### src/rtl/ipv4_header_scheduler.sv
// ipv4_header_scheduler
// Round-robin arbiter that shares one external combinational IPv4 checksum
// unit among NUM_REQ header requesters and streams each finished 20-byte
// header as five 32-bit beats on a valid/ready interface.
//
// Optional build macro IPV4_SCHED_TTL_DROP_EN:
//   When defined, headers granted with TTL == 0 are consumed without being
//   emitted, and a saturating 16-bit drop_count output is present.
//   When undefined, TTL is not inspected and drop_count does not exist.
module ipv4_header_scheduler #(
  parameter int NUM_REQ = 4
) (
  input  logic                   clk,
  input  logic                   rst_n,
  input  logic [NUM_REQ-1:0]     req_valid,
  output logic [NUM_REQ-1:0]     req_ready,
  input  logic [NUM_REQ*136-1:0] req_fields,
  output logic [7:0]             ck_version,
  output logic [7:0]             ck_service_type,
  output logic [15:0]            ck_length,
  output logic [15:0]            ck_identification,
  output logic [15:0]            ck_flags_and_fragment,
  output logic [7:0]             ck_ttl,
  output logic [7:0]             ck_protocol,
  output logic [31:0]            ck_src_ip_address,
  output logic [31:0]            ck_dst_ip_address,
  input  logic [15:0]            ck_checksum,
  output logic [31:0]            hdr_data,
  output logic                   hdr_valid,
  input  logic                   hdr_ready,
  output logic                   hdr_last,
  output logic [2:0]             hdr_src
`ifdef IPV4_SCHED_TTL_DROP_EN
  ,
  output logic [15:0]            drop_count
`endif
);

  typedef enum logic [1:0] {
    IDLE = 2'd0,
    CSUM = 2'd1,
    EMIT = 2'd2
  } state_t;

  state_t        state_r;
  logic [2:0]    rr_ptr_r;
  logic [135:0]  fld_r;
  logic [7:0]    ck_version_r;
  logic [2:0]    hdr_src_r;
  logic [15:0]   csum_r;
  logic [2:0]    beat_r;
  logic [31:0]   hdr_data_r;
  logic          hdr_valid_r;
  logic          hdr_last_r;
`ifdef IPV4_SCHED_TTL_DROP_EN
  logic [15:0]   drop_count_r;
`endif

  logic [7:0]    valid_pad_s;
  logic [3:0]    sum_s;
  logic [2:0]    winner_s;
  logic          any_valid_s;
  logic [2:0]    next_ptr_s;
  logic [135:0]  sel_fields_s;

  // Header word for a given beat index, built from the latched fields.
  function automatic logic [31:0] beat_word(input logic [2:0] idx,
                                            input logic [135:0] f,
                                            input logic [15:0] csum);
    logic [31:0] w;
    case (idx)
      3'd0:    w = {8'h45, f[135:128], f[127:112]};
      3'd1:    w = {f[111:96], f[95:80]};
      3'd2:    w = {f[79:72], f[71:64], csum};
      3'd3:    w = f[63:32];
      3'd4:    w = f[31:0];
      default: w = 32'h0000_0000;
    endcase
    return w;
  endfunction

  // Round-robin search: first valid requester at or after rr_ptr, with wrap.
  always_comb begin
    valid_pad_s = 8'h00;
    valid_pad_s[NUM_REQ-1:0] = req_valid;
    winner_s    = rr_ptr_r;
    any_valid_s = 1'b0;
    sum_s       = 4'd0;
    // Walk offsets from farthest to nearest so the nearest valid one wins.
    for (int k = NUM_REQ - 1; k >= 0; k--) begin
      sum_s = {1'b0, rr_ptr_r} + 4'(k);
      sum_s = (sum_s >= 4'(NUM_REQ)) ? (sum_s - 4'(NUM_REQ)) : sum_s;
      winner_s    = valid_pad_s[sum_s[2:0]] ? sum_s[2:0] : winner_s;
      any_valid_s = valid_pad_s[sum_s[2:0]] | any_valid_s;
    end
    next_ptr_s = (winner_s == 3'(NUM_REQ - 1)) ? 3'd0 : (winner_s + 3'd1);
  end

  // Select the winner's field slice.
  always_comb begin
    sel_fields_s = 136'd0;
    for (int i = 0; i < NUM_REQ; i++) begin
      sel_fields_s = (winner_s == 3'(i)) ? req_fields[136*i +: 136] : sel_fields_s;
    end
  end

  // One-hot accept strobe, only in IDLE and never while reset is held.
  always_comb begin
    req_ready = '0;
    for (int i = 0; i < NUM_REQ; i++) begin
      if ((state_r == IDLE) && any_valid_s && rst_n && (winner_s == 3'(i))) begin
        req_ready[i] = 1'b1;
      end else begin
        req_ready[i] = 1'b0;
      end
    end
  end

  // Scheduler FSM: grant, sample checksum, stream five header beats.
  always_ff @(posedge clk or negedge rst_n) begin
    if (!rst_n) begin
      state_r      <= IDLE;
      rr_ptr_r     <= 3'd0;
      fld_r        <= 136'd0;
      ck_version_r <= 8'h00;
      hdr_src_r    <= 3'd0;
      csum_r       <= 16'h0000;
      beat_r       <= 3'd0;
      hdr_data_r   <= 32'h0000_0000;
      hdr_valid_r  <= 1'b0;
      hdr_last_r   <= 1'b0;
`ifdef IPV4_SCHED_TTL_DROP_EN
      drop_count_r <= 16'h0000;
`endif
    end else begin
      case (state_r)
        IDLE: begin
          if (any_valid_s) begin
            fld_r        <= sel_fields_s;
            ck_version_r <= 8'h45;
            hdr_src_r    <= winner_s;
            rr_ptr_r     <= next_ptr_s;
            state_r      <= CSUM;
          end else begin
            state_r      <= IDLE;
          end
        end
        CSUM: begin
          csum_r <= ck_checksum;
          beat_r <= 3'd0;
`ifdef IPV4_SCHED_TTL_DROP_EN
          if (fld_r[79:72] == 8'h00) begin
            state_r <= IDLE;
            if (drop_count_r != 16'hFFFF) begin
              drop_count_r <= drop_count_r + 16'd1;
            end
          end else begin
            hdr_data_r  <= beat_word(3'd0, fld_r, ck_checksum);
            hdr_valid_r <= 1'b1;
            hdr_last_r  <= 1'b0;
            state_r     <= EMIT;
          end
`else
          hdr_data_r  <= beat_word(3'd0, fld_r, ck_checksum);
          hdr_valid_r <= 1'b1;
          hdr_last_r  <= 1'b0;
          state_r     <= EMIT;
`endif
        end
        EMIT: begin
          if (hdr_ready) begin
            if (beat_r == 3'd4) begin
              hdr_valid_r <= 1'b0;
              hdr_last_r  <= 1'b0;
              hdr_data_r  <= 32'h0000_0000;
              beat_r      <= 3'd0;
              state_r     <= IDLE;
            end else begin
              beat_r      <= beat_r + 3'd1;
              hdr_data_r  <= beat_word(beat_r + 3'd1, fld_r, csum_r);
              hdr_last_r  <= (beat_r == 3'd3);
            end
          end
        end
        default: begin
          state_r     <= IDLE;
          hdr_valid_r <= 1'b0;
          hdr_last_r  <= 1'b0;
        end
      endcase
    end
  end

  assign ck_version            = ck_version_r;
  assign ck_service_type       = fld_r[135:128];
  assign ck_length             = fld_r[127:112];
  assign ck_identification     = fld_r[111:96];
  assign ck_flags_and_fragment = fld_r[95:80];
  assign ck_ttl                = fld_r[79:72];
  assign ck_protocol           = fld_r[71:64];
  assign ck_src_ip_address     = fld_r[63:32];
  assign ck_dst_ip_address     = fld_r[31:0];
  assign hdr_data              = hdr_data_r;
  assign hdr_valid             = hdr_valid_r;
  assign hdr_last              = hdr_last_r;
  assign hdr_src               = hdr_src_r;
`ifdef IPV4_SCHED_TTL_DROP_EN
  assign drop_count            = drop_count_r;
`endif

endmodule

### config.mk
export PLATFORM = asap7
export DESIGN_NAME = ipv4_header_scheduler
export DESIGN_NICKNAME = d
export VERILOG_FILES = /design/src/rtl/ipv4_header_scheduler.sv
export SDC_FILE = /design/constraint.sdc
export NUM_CORES = 1
export LEC_CHECK = 0
export BUFFER_PORTS_ARGS = -buffer_cell BUFx2_ASAP7_75t_R
export CAP_MARGIN = 10
export CELL_PAD_IN_SITES_DETAIL_PLACEMENT = 0
export CELL_PAD_IN_SITES_GLOBAL_PLACEMENT = 1
export CORE_UTILIZATION = 43
export CORNER = TC
export CTS_CLUSTER_SIZE = 10
export DETAILED_ROUTE_END_ITERATION = 8
export PLACE_DENSITY_LB_ADDON = 0.25
export SLEW_MARGIN = 25
export SYNTH_ARGS = -nofsm -noshare
export SYNTH_HDL_FRONTEND = slang
export SYNTH_SLANG_ARGS = --single-unit
### constraint.sdc
# times in ps, capacitances in fF
create_clock -name clk -period 655 [get_ports clk]
set_input_delay 131 -clock clk [delete_from_list [all_inputs] [get_ports clk]]
set_output_delay 131 -clock clk [all_outputs]
set_load 0.5 [all_outputs]
==> impl_metrics.csv, run 1 <==
group,metric,value,unit
clock_network,clockRootBuffer,"BUFx8",
setup_path,critPathRequiredTime,524,ps
routing,firstDrtPassIters,5,
sta,slew_viol_final,0,
yosys,synth.distinct_cells,32,
final_layout,final_nets,3619,
sta,relSlewSlack,19.9,%
global_routing,grt_pass1_wl,15000,um
final_layout,final_cell_area,343,sq um
power_and_ir_drop,ir_worst_vdd,6.09,mV
yosys,ys_ff_latch,198,
power_and_ir_drop,power.density,13400,nW/um^2
power_and_ir_drop,p_leak,257,nW
global_routing,track_usage,17.1,%
power_and_ir_drop,power_switching,2.11,mW
setup_path,cp_num_buf_inv,1,
floorplanning,fp.dieW,27.3,um
setup_path,cp_max_fo,16,
routing,route.detailed.drc,0,
final_layout,drive_gt1_share,53.8,%
sta,finClkSkew,7.77,ps
power_and_ir_drop,sw_frac_of_total,45.9,%
yosys,synth_area_leaders,"DFFASRHQNx1 27%, NAND2x1 13%, OA21x2 10%, AND2x2 9.1%, AO221x1 7.3%",
placement,numPortBuffers,746,
setup_path,crit_arrival,487,ps
setup_path,worstRegToRegCells,9,
yosys,netlist_instances,2272,
routing,wl_m2,3490,um
floorplanning,rows,93,
setup_path,max_stage_delay,111,ps
floorplanning,dieArea,745,sq um
clock_network,cts_tree,"built",
floorplanning,start_util,43.4,%
routing,wl_m4,1850,um
setup_path,r2r-start,"rr_ptr_r[0]",
floorplanning,core,635,sq um
yosys,synth-async-reset-ratio,100,%
setup_path,end_kind,"output pin",
yosys,synth_area_per_cell,0.121,sq um
sta,period_share,94.3,%
yosys,synth.most_common_cell,"NAND2x1",
routing,routedWlPerCell,3.34,um
setup_path,reg2reg_to,"fld_r[76]",
clock_network,cts_resized,0,
min_path,hp-class,"in -> async",
setup_path,slowest_stage,"DFFASRHQNx1",
routing,wl_m3,4840,um
setup_path,worst_setup_path_start_kind,"register",
sta,finalSetupTns,0,ps
sta,rsz0062_at_grt,"false",
clock_network,path_clk_slew,16,ps
clock_network,cts_made_buffers,17,
sta,tightestPinTransition,256,ps
global_routing,grt_overflow,0,
global_routing,grt_pass1_vias,23500,
clock_network,clock_latency,85,ps
global_routing,grt_max_degree,142,
setup_path,r2r_slack,61,ps
floorplanning,pin_count,752,
sta,fmax,1620,MHz
routing,num_vias,26600,
setup_path,crit_type,"reg -> out",
sta,setup_violations,0,
setup_path,critPathMostFrequentCell,"AO21x1",
status,outcome,"completed",
clock_network,cts_setup_buffers,0,
yosys,netlist_area,275,sq um
power_and_ir_drop,p_int,2.49,mW
setup_path,crit_path_cell_trace,"AND2x2, AO32x1, AO21x1, AO22x2, AO21x1, NAND2x1, AND4x1, BUFx2",
final_layout,syn_to_final_growth,24.7,%
routing,totalWireLength,11000,um
yosys,synth_top_area_share,27.3,%
floorplanning,chipHeight,27.3,um
clock_network,cts_buffer_depth,2,
power_and_ir_drop,combPwrFrac,72.7,%
clock_network,cts_num_sinks,198,
final_layout,fin_util,54.1,%
yosys,synth_common_cells,"420 x NAND2x1, 287 x AND2x2, 280 x OA21x2",
routing,drtIter0Drc,891,
yosys,ys_seq_area_share,27.3,%
setup_path,cpLargestDelayFamily,"compound AO/OA/AOI/OAI gates",
power_and_ir_drop,pwr-share-clk,7.9,%
final_layout,diodes,0,
yosys,yosysTopAreaCell,"DFFASRHQNx1",
placement,dp_hpwl,8660,um
placement,placed_area,332,sq um
run,max_cap_viol_count,0,
clock_network,htreeDepth,4,
power_and_ir_drop,seqPwrFrac,19.5,%
yosys,ys_warn_count,1,
yosys,ys.flop_type,"DFFASRHQNx1",
sta,min_period,618,ps
clock_network,hold_buffers,0,
routing,avgViaCountPerCell,8.06,
routing,antenna_left,0,
sta,finalHoldViolCount,0,
placement,gp_congestion,0.637,
==> state kept, by name, summed over array words and instances (netlist names) <==
signal,count
fld_r,136
hdr_data,32
csum_r,16
beat_r,3
hdr_src,3
rr_ptr_r,3
state_r,2
ck_version,1
hdr_last,1
hdr_valid,1
==> layout by cell type (no fill, tap or decap), types with 46 or more instances in the layout <==
master / instances
OA211x2: 163
INVx1: 206
OA21x2: 280
BUFx2: 745
DFFASRHQNx1: 198
AND2x2: 287
OA22x2: 46
AO21x1: 46
NAND2x1: 420
TIEHIx1: 198
AO221x1: 138
AOI22x1: 138
==> worst max-delay path by stage <==
stage,endpoint,cells after the start,start
after global placement,fld_r[12],10,req_valid[3]
final,req_ready[0],8,rr_ptr_r[0]
after detailed placement,fld_r[12],10,req_valid[3]
after global routing,req_ready[1],8,rr_ptr_r[0]
after floorplan,req_ready[0],7,req_valid[3]
after CTS,req_ready[0],8,rr_ptr_r[0]
==> power groups by stage <==
stage	clock [mW]	sequential [mW]	combinational, mW
after floorplan	0	0.800	2.77
after detailed placement	0	0.901	3.27
after CTS	0.364	0.893	3.28
after global routing	0.375	0.906	3.47
final	0.363	0.896	3.35
after global placement	0	0.898	3.23
==> per-layer routing <==
metal | vias up | track usage, % | part of all wire (%)
M1 | 9321 | - | -
M2 | 14200 | 36.2 | 32
M3 | 2539 | 31.6 | 44
M4 | 530 | 9.79 | 17
M5 | 6 | 7.43 | 7.4
M6 | 4 | 0 | 0
M7 | - | 0.128 | 0.091
==> area by class of cell <==
type | instances | area (sq um)
Clock inverter | 15 | 3.08
Tie cell | 203 | 8.88
Multi-Input combinational cell | 1633 | 173
Tap cell | 233 | 6.79
Sequential cell | 198 | 75.1
Fill cell | 3600 | 291
Inverter | 207 | 9.10
Clock buffer | 17 | 5.31
Timing Repair Buffer | 792 | 61.7
==> cells by family after synthesis <==
logic type / share of synthesized area (%)
buffers and inverters: 9.75
XOR/XNOR: 0.0583
AND/OR/NAND/NOR: 25.0
AO/OA/AOI/OAI: 37.9
other: 0.0318
flip-flops: 27.3
==> through the flow <==
step                setup slack (ps)  power [mW]  hold slack [ps]  instances
floorplan                        155        3.57             53.9       2473
global placement                90.2        4.13             56.2       3256
detailed placement              84.5        4.17             56.1       3257
CTS                             36.8        4.53             43.8       3289
global route                    23.5        4.75             34.8       3298
finish                          37.2        4.61             42.9       3298
No activity file was read; power rests on OpenSTA's default activity.
==> run 2: changes to the inputs <==
--- a/config.mk
+++ b/config.mk
@@ -9,9 +9,9 @@
 export CAP_MARGIN = 10
 export CELL_PAD_IN_SITES_DETAIL_PLACEMENT = 0
 export CELL_PAD_IN_SITES_GLOBAL_PLACEMENT = 1
+export CORE_ASPECT_RATIO = 0.9
 export CORE_UTILIZATION = 43
 export CORNER = TC
-export CTS_CLUSTER_SIZE = 10
 export DETAILED_ROUTE_END_ITERATION = 8
 export PLACE_DENSITY_LB_ADDON = 0.25
 export SLEW_MARGIN = 25
==> constraint.sdc (replaced) <==
# times in ps, capacitances in fF
create_clock -name clk -period 765 [get_ports clk]
set_input_delay 153 -clock clk [delete_from_list [all_inputs] [get_ports clk]]
set_output_delay 153 -clock clk [all_outputs]
set_load 0.5 [all_outputs]
==> impl_metrics.csv, run 2 (synthesis results as in run 1) <==
group,metric,value,unit
status,outcome,"completed",
setup_path,end_kind,"register",
sta,finalSetupTns,0,ps
placement,pre_cts_ws,136,ps
final_layout,largest_reg_flops,136,
final_layout,diodes,0,
floorplanning,dieArea,746,sq um
clock_network,path_clk_slew,16,ps
clock_network,cts_num_sinks,198,
clock_network,hold_buffers,0,
power_and_ir_drop,total_power,4.04,mW
routing,firstDrtPassIters,5,
clock_network,htreeDepth,4,
sta,finalHoldViolCount,0,
run,max_cap_viol_count,0,
placement,dp_hpwl,8530,um
setup_path,critPathLaunch,"rr_ptr_r[0]",
min_path,hp-class,"reg -> reg",
final_layout,top_register,"fld_r",
sta,tightestPinTransition,230,ps
routing,totalWireLength,10800,um
clock_network,cts_resized,0,
setup_path,critPathMostFrequentCell,"BUFx24",
sta,rsz0062_at_grt,"false",
setup_path,critPathRequiredTime,828,ps
final_layout,final_cell_area,346,sq um
final_layout,final_common_cell,"BUFx2",
floorplanning,fp.dieW,28.7,um
routing,drtIter0Drc,897,
floorplanning,start_util,43.5,%
routing,antenna_left,0,
placement,placed_area,332,sq um
clock_network,cts_setup_buffers,0,
global_routing,grt_max_degree,174,
clock_network,cts_tree,"built",
clock_network,clockRootBuffer,"BUFx8",
setup_path,crit_arrival,726,ps
global_routing,track_usage,16.7,%
setup_path,r2r-start,"rr_ptr_r[0]",
floorplanning,pin_count,752,
clock_network,clock_latency,84,ps
final_layout,layout_common_cells,"745 x BUFx2, 420 x NAND2x1, 287 x AND2x2, 280 x OA21x2, 206 x INVx1",
final_layout,syn_to_final_growth,25.7,%
power_and_ir_drop,p_leak,263,nW
sta,min_period,663,ps
clock_network,cts_buffer_depth,2,
power_and_ir_drop,power.density,11700,nW/um^2
setup_path,worst_setup_path_start_kind,"register",
sta,relSlewSlack,28.1,%
final_layout,final_nets,3622,
routing,num_vias,26800,
min_path,holdCritStartpoint,"hdr_data[23]",
floorplanning,chipHeight,26.0,um
global_routing,grt_overflow,0,
setup_path,slowest_stage,"DFFASRHQNx1",
setup_path,cp_max_fo,82,
routing,routedWlPerCell,3.29,um
setup_path,crit_type,"reg -> reg",
setup_path,max_stage_delay,74,ps
floorplanning,core,633,sq um
clock_network,cts_made_buffers,17,
sta,setup_ws,102,ps
sta,finClkSkew,7.43,ps
sta,slew_viol_final,0,
sta,period_share,86.7,%
setup_path,crit_path_cell_trace,"INVx4, AO211x2, AO221x1, AO21x1, NAND3x1, BUFx3, BUFx10, BUFx24, BUFx24, NAND2x1, OA21x2",
sta,setup_violations,0,
floorplanning,rows,88,
routing,avgViaCountPerCell,8.14,
final_layout,fin_util,54.7,%
placement,gp_congestion,0.641,
power_and_ir_drop,ir_worst_vdd,4.10,mV
routing,route.detailed.drc,0,
final_layout,drive_gt1_share,53.8,%
sta,fmax,1510,MHz
global_routing,grt_pass1_vias,23500,
global_routing,grt_pass1_wl,15000,um
placement,numPortBuffers,746,
==> run 2: cell types whose count changed in the layout (fill, tap and decap cells not counted), moves of 4 or more <==
cell	change
INVx5	+5
BUFx3	-8
BUFx24	+8
BUFx6f	+4
==> run 2: worst max-delay path: cells and delay by family, from the launching register on <==
family                 cells  cell delay [ps]
buffers and inverters      5              248
and+or+nand+nor            2               44
DFF                        1               74
AOI/OAI and AO/OA          4              154
==> run 2: power by group <==
group	leakage, nW	total (mW)	switching, mW	internal [mW]
combinational	217	2.96	1.49	1.47
clock	11.0	0.316	0.152	0.164
sequential	35.8	0.760	0.198	0.562
total	263	4.04	1.84	2.20
==> run 2: metrics by stage <==
stage / hold WS [ps] / instances
after floorplan: 53.9 / 2473
after global placement: 56.5 / 3236
after detailed placement: 58.5 / 3240
after CTS: 58.2 / 3272
after global routing: 53.4 / 3289
final: 58.0 / 3289
==> run 2: final timing paths <==
path	slack, ps	depth (start not counted)	to
worst max-delay path	102	11	fld_r[35]
worst min-delay path	58	1	hdr_data[23]
max in group asynchronous	556	2	fld_r[50]
min in group asynchronous	62	1	hdr_src[2]
worst max register to register	102	11	fld_r[35]
worst min register to register	58	1	hdr_data[23]
==> run 2: layout make-up <==
class                           instances  area [sq um]
Clock inverter                         15          2.87
Clock buffer                           17          5.31
Timing Repair Buffer                  795          65.2
Fill cell                            3550           286
Multi-Input combinational cell       1633           173
Tap cell                              221          6.44
Inverter                              207          9.10
Tie cell                              203          8.88
Sequential cell                       198          75.1
==> run 2: routing by layer <==
layer	vias to the layer above	wire length, um	GRT usage (%)
M1	9327	-	-
M2	14400	3670	37.2
M3	2507	4760	30.6
M4	545	1650	7.77
M5	6	738	6.89
M6	0	8	0.0499
M7	-	0	0
==> run 3: changes to the inputs <==
--- a/config.mk
+++ b/config.mk
@@ -13,7 +13,7 @@
 export CORE_UTILIZATION = 43
 export CORNER = TC
 export DETAILED_ROUTE_END_ITERATION = 8
-export PLACE_DENSITY_LB_ADDON = 0.25
+export PLACE_DENSITY = 0.9
 export SLEW_MARGIN = 25
 export SYNTH_ARGS = -nofsm -noshare
 export SYNTH_HDL_FRONTEND = slang
==> impl_metrics.csv, run 3 (synthesis results as in run 1) <==
group,metric,value,unit
status,outcome,"completed",
setup_path,cp_max_fo,12,
setup_path,r2r_slack,157,ps
clock_network,cts_resized,0,
routing,antenna_left,0,
sta,finClkSkew,10.1,ps
clock_network,cts_num_sinks,198,
setup_path,crit_type,"reg -> out",
sta,finalSetupTns,0,ps
sta,rsz0062_at_grt,"false",
clock_network,clock_latency,85,ps
routing,num_vias,26700,
sta,finalHoldViolCount,0,
placement,numPortBuffers,746,
setup_path,crit_arrival,487,ps
floorplanning,rows,88,
final_layout,syn_to_final_growth,24.2,%
final_layout,diodes,0,
sta,min_period,640,ps
global_routing,track_usage,16.5,%
placement,dp_hpwl,8480,um
routing,routedWlPerCell,3.26,um
run,max_cap_viol_count,0,
final_layout,layout_common_cells,"746 x BUFx2, 420 x NAND2x1, 287 x AND2x2, 280 x OA21x2, 206 x INVx1",
routing,drtIter0Drc,936,
global_routing,grt_overflow,0,
final_layout,drive_gt1_share,53.7,%
placement,post-place-cells,3241,
sta,setup_ws,125,ps
final_layout,top_register,"fld_r",
sta,slew_viol_final,0,
placement,pre_cts_ws,161,ps
global_routing,grt_pass1_vias,23500,
clock_network,path_clk_slew,17,ps
sta,setup_violations,0,
clock_network,cts_buffer_depth,2,
sta,relSlewSlack,17.5,%
floorplanning,dieArea,746,sq um
clock_network,cts_made_buffers,17,
clock_network,hold_buffers,0,
routing,firstDrtPassIters,5,
floorplanning,chipHeight,26.0,um
sta,period_share,83.7,%
routing,totalWireLength,10700,um
final_layout,fin_cells,3281,
routing,avgViaCountPerCell,8.13,
global_routing,grt_max_degree,115,
final_layout,multi_input_area,173,sq um
placement,gp_congestion,0.649,
sta,tightestPinTransition,264,ps
setup_path,critPathRequiredTime,612,ps
floorplanning,pin_count,752,
setup_path,end_kind,"output pin",
power_and_ir_drop,ir_worst_vdd,4.66,mV
power_and_ir_drop,power.density,11600,nW/um^2
final_layout,final_common_cell,"BUFx2",
final_layout,regArea,75.1,sq um
floorplanning,core,633,sq um
final_layout,final_nets,3615,
routing,route.detailed.drc,0,
min_path,hp-class,"reg -> reg",
floorplanning,start_util,43.5,%
clock_network,clockRootBuffer,"BUFx8",
global_routing,grt_pass1_wl,14800,um
power_and_ir_drop,p_leak,258,nW
final_layout,largest_reg_flops,136,
floorplanning,fp.dieW,28.7,um
clock_network,cts_tree,"built",
setup_path,worst_setup_path_start_kind,"register",
final_layout,fill_cells,3463,
clock_network,htreeDepth,4,
sta,fmax,1560,MHz
clock_network,cts_setup_buffers,0,
run 3: metrics by stage:
step / util (%) / total power [mW] / instance area, sq um / hold slack (ps)
global route: 54.1 / 4.08 / 342 / 57.7
finish: 54.1 / 3.96 / 342 / 55.6
floorplan: - / 3.06 / 284 / 53.9
global placement: 52.3 / 3.53 / 331 / 56.2
detailed placement: 52.4 / 3.57 / 331 / 56.5
CTS: 53.5 / 3.88 / 339 / 56.3
run 3: path summary, 6_finish.rpt:
path | start | to | cells after the start
setup / recovery | rr_ptr_r[1] | req_ready[0] | 8
hold reg to reg | ck_version[0] | ck_version[0] | 1
hold / removal | ck_version[0] | ck_version[0] | 1
min in group asynchronous | rst_n | hdr_src[2] | 1
max in group asynchronous | rst_n | fld_r[109] | 2
setup reg to reg | rr_ptr_r[1] | fld_r[14] | 8
run 3: power by group:
part	switching, mW	internal, mW
Combinational	1.47	1.42
Clock	0.136	0.171
Sequential	0.203	0.562
run 3: cell type report:
| cell class | instances | area share, % |
|---|---|---|
| Inverter | 207 | 2.66 |
| Timing Repair Buffer | 788 | 18.1 |
| Tie cell | 203 | 2.60 |
| Clock inverter | 10 | 0.431 |
| Tap cell | 221 | 1.88 |
| Sequential cell | 198 | 21.9 |
| Clock buffer | 21 | 1.74 |
| Multi-Input combinational cell | 1633 | 50.7 |
run 3: layer usage:
layer | vias to the layer above | global-route usage [%] | wire length [um]
M7 | - | 0 | 5
M6 | 4 | 0 | 0
M5 | 10 | 7.00 | 799
M4 | 612 | 8.63 | 1780
M3 | 2595 | 30.5 | 4730
M2 | 14100 | 35.4 | 3380
M1 | 9312 | - | -
run 3: critical path, stage by stage (launching register included):
cell and delay (ps):
DFFASRHQNx1 98, INVx1 52, OA211x2 44, OR4x1 52, AO21x1 32, NAND3x1 30, INVx1 41, AND4x1 30
BUFx2 20
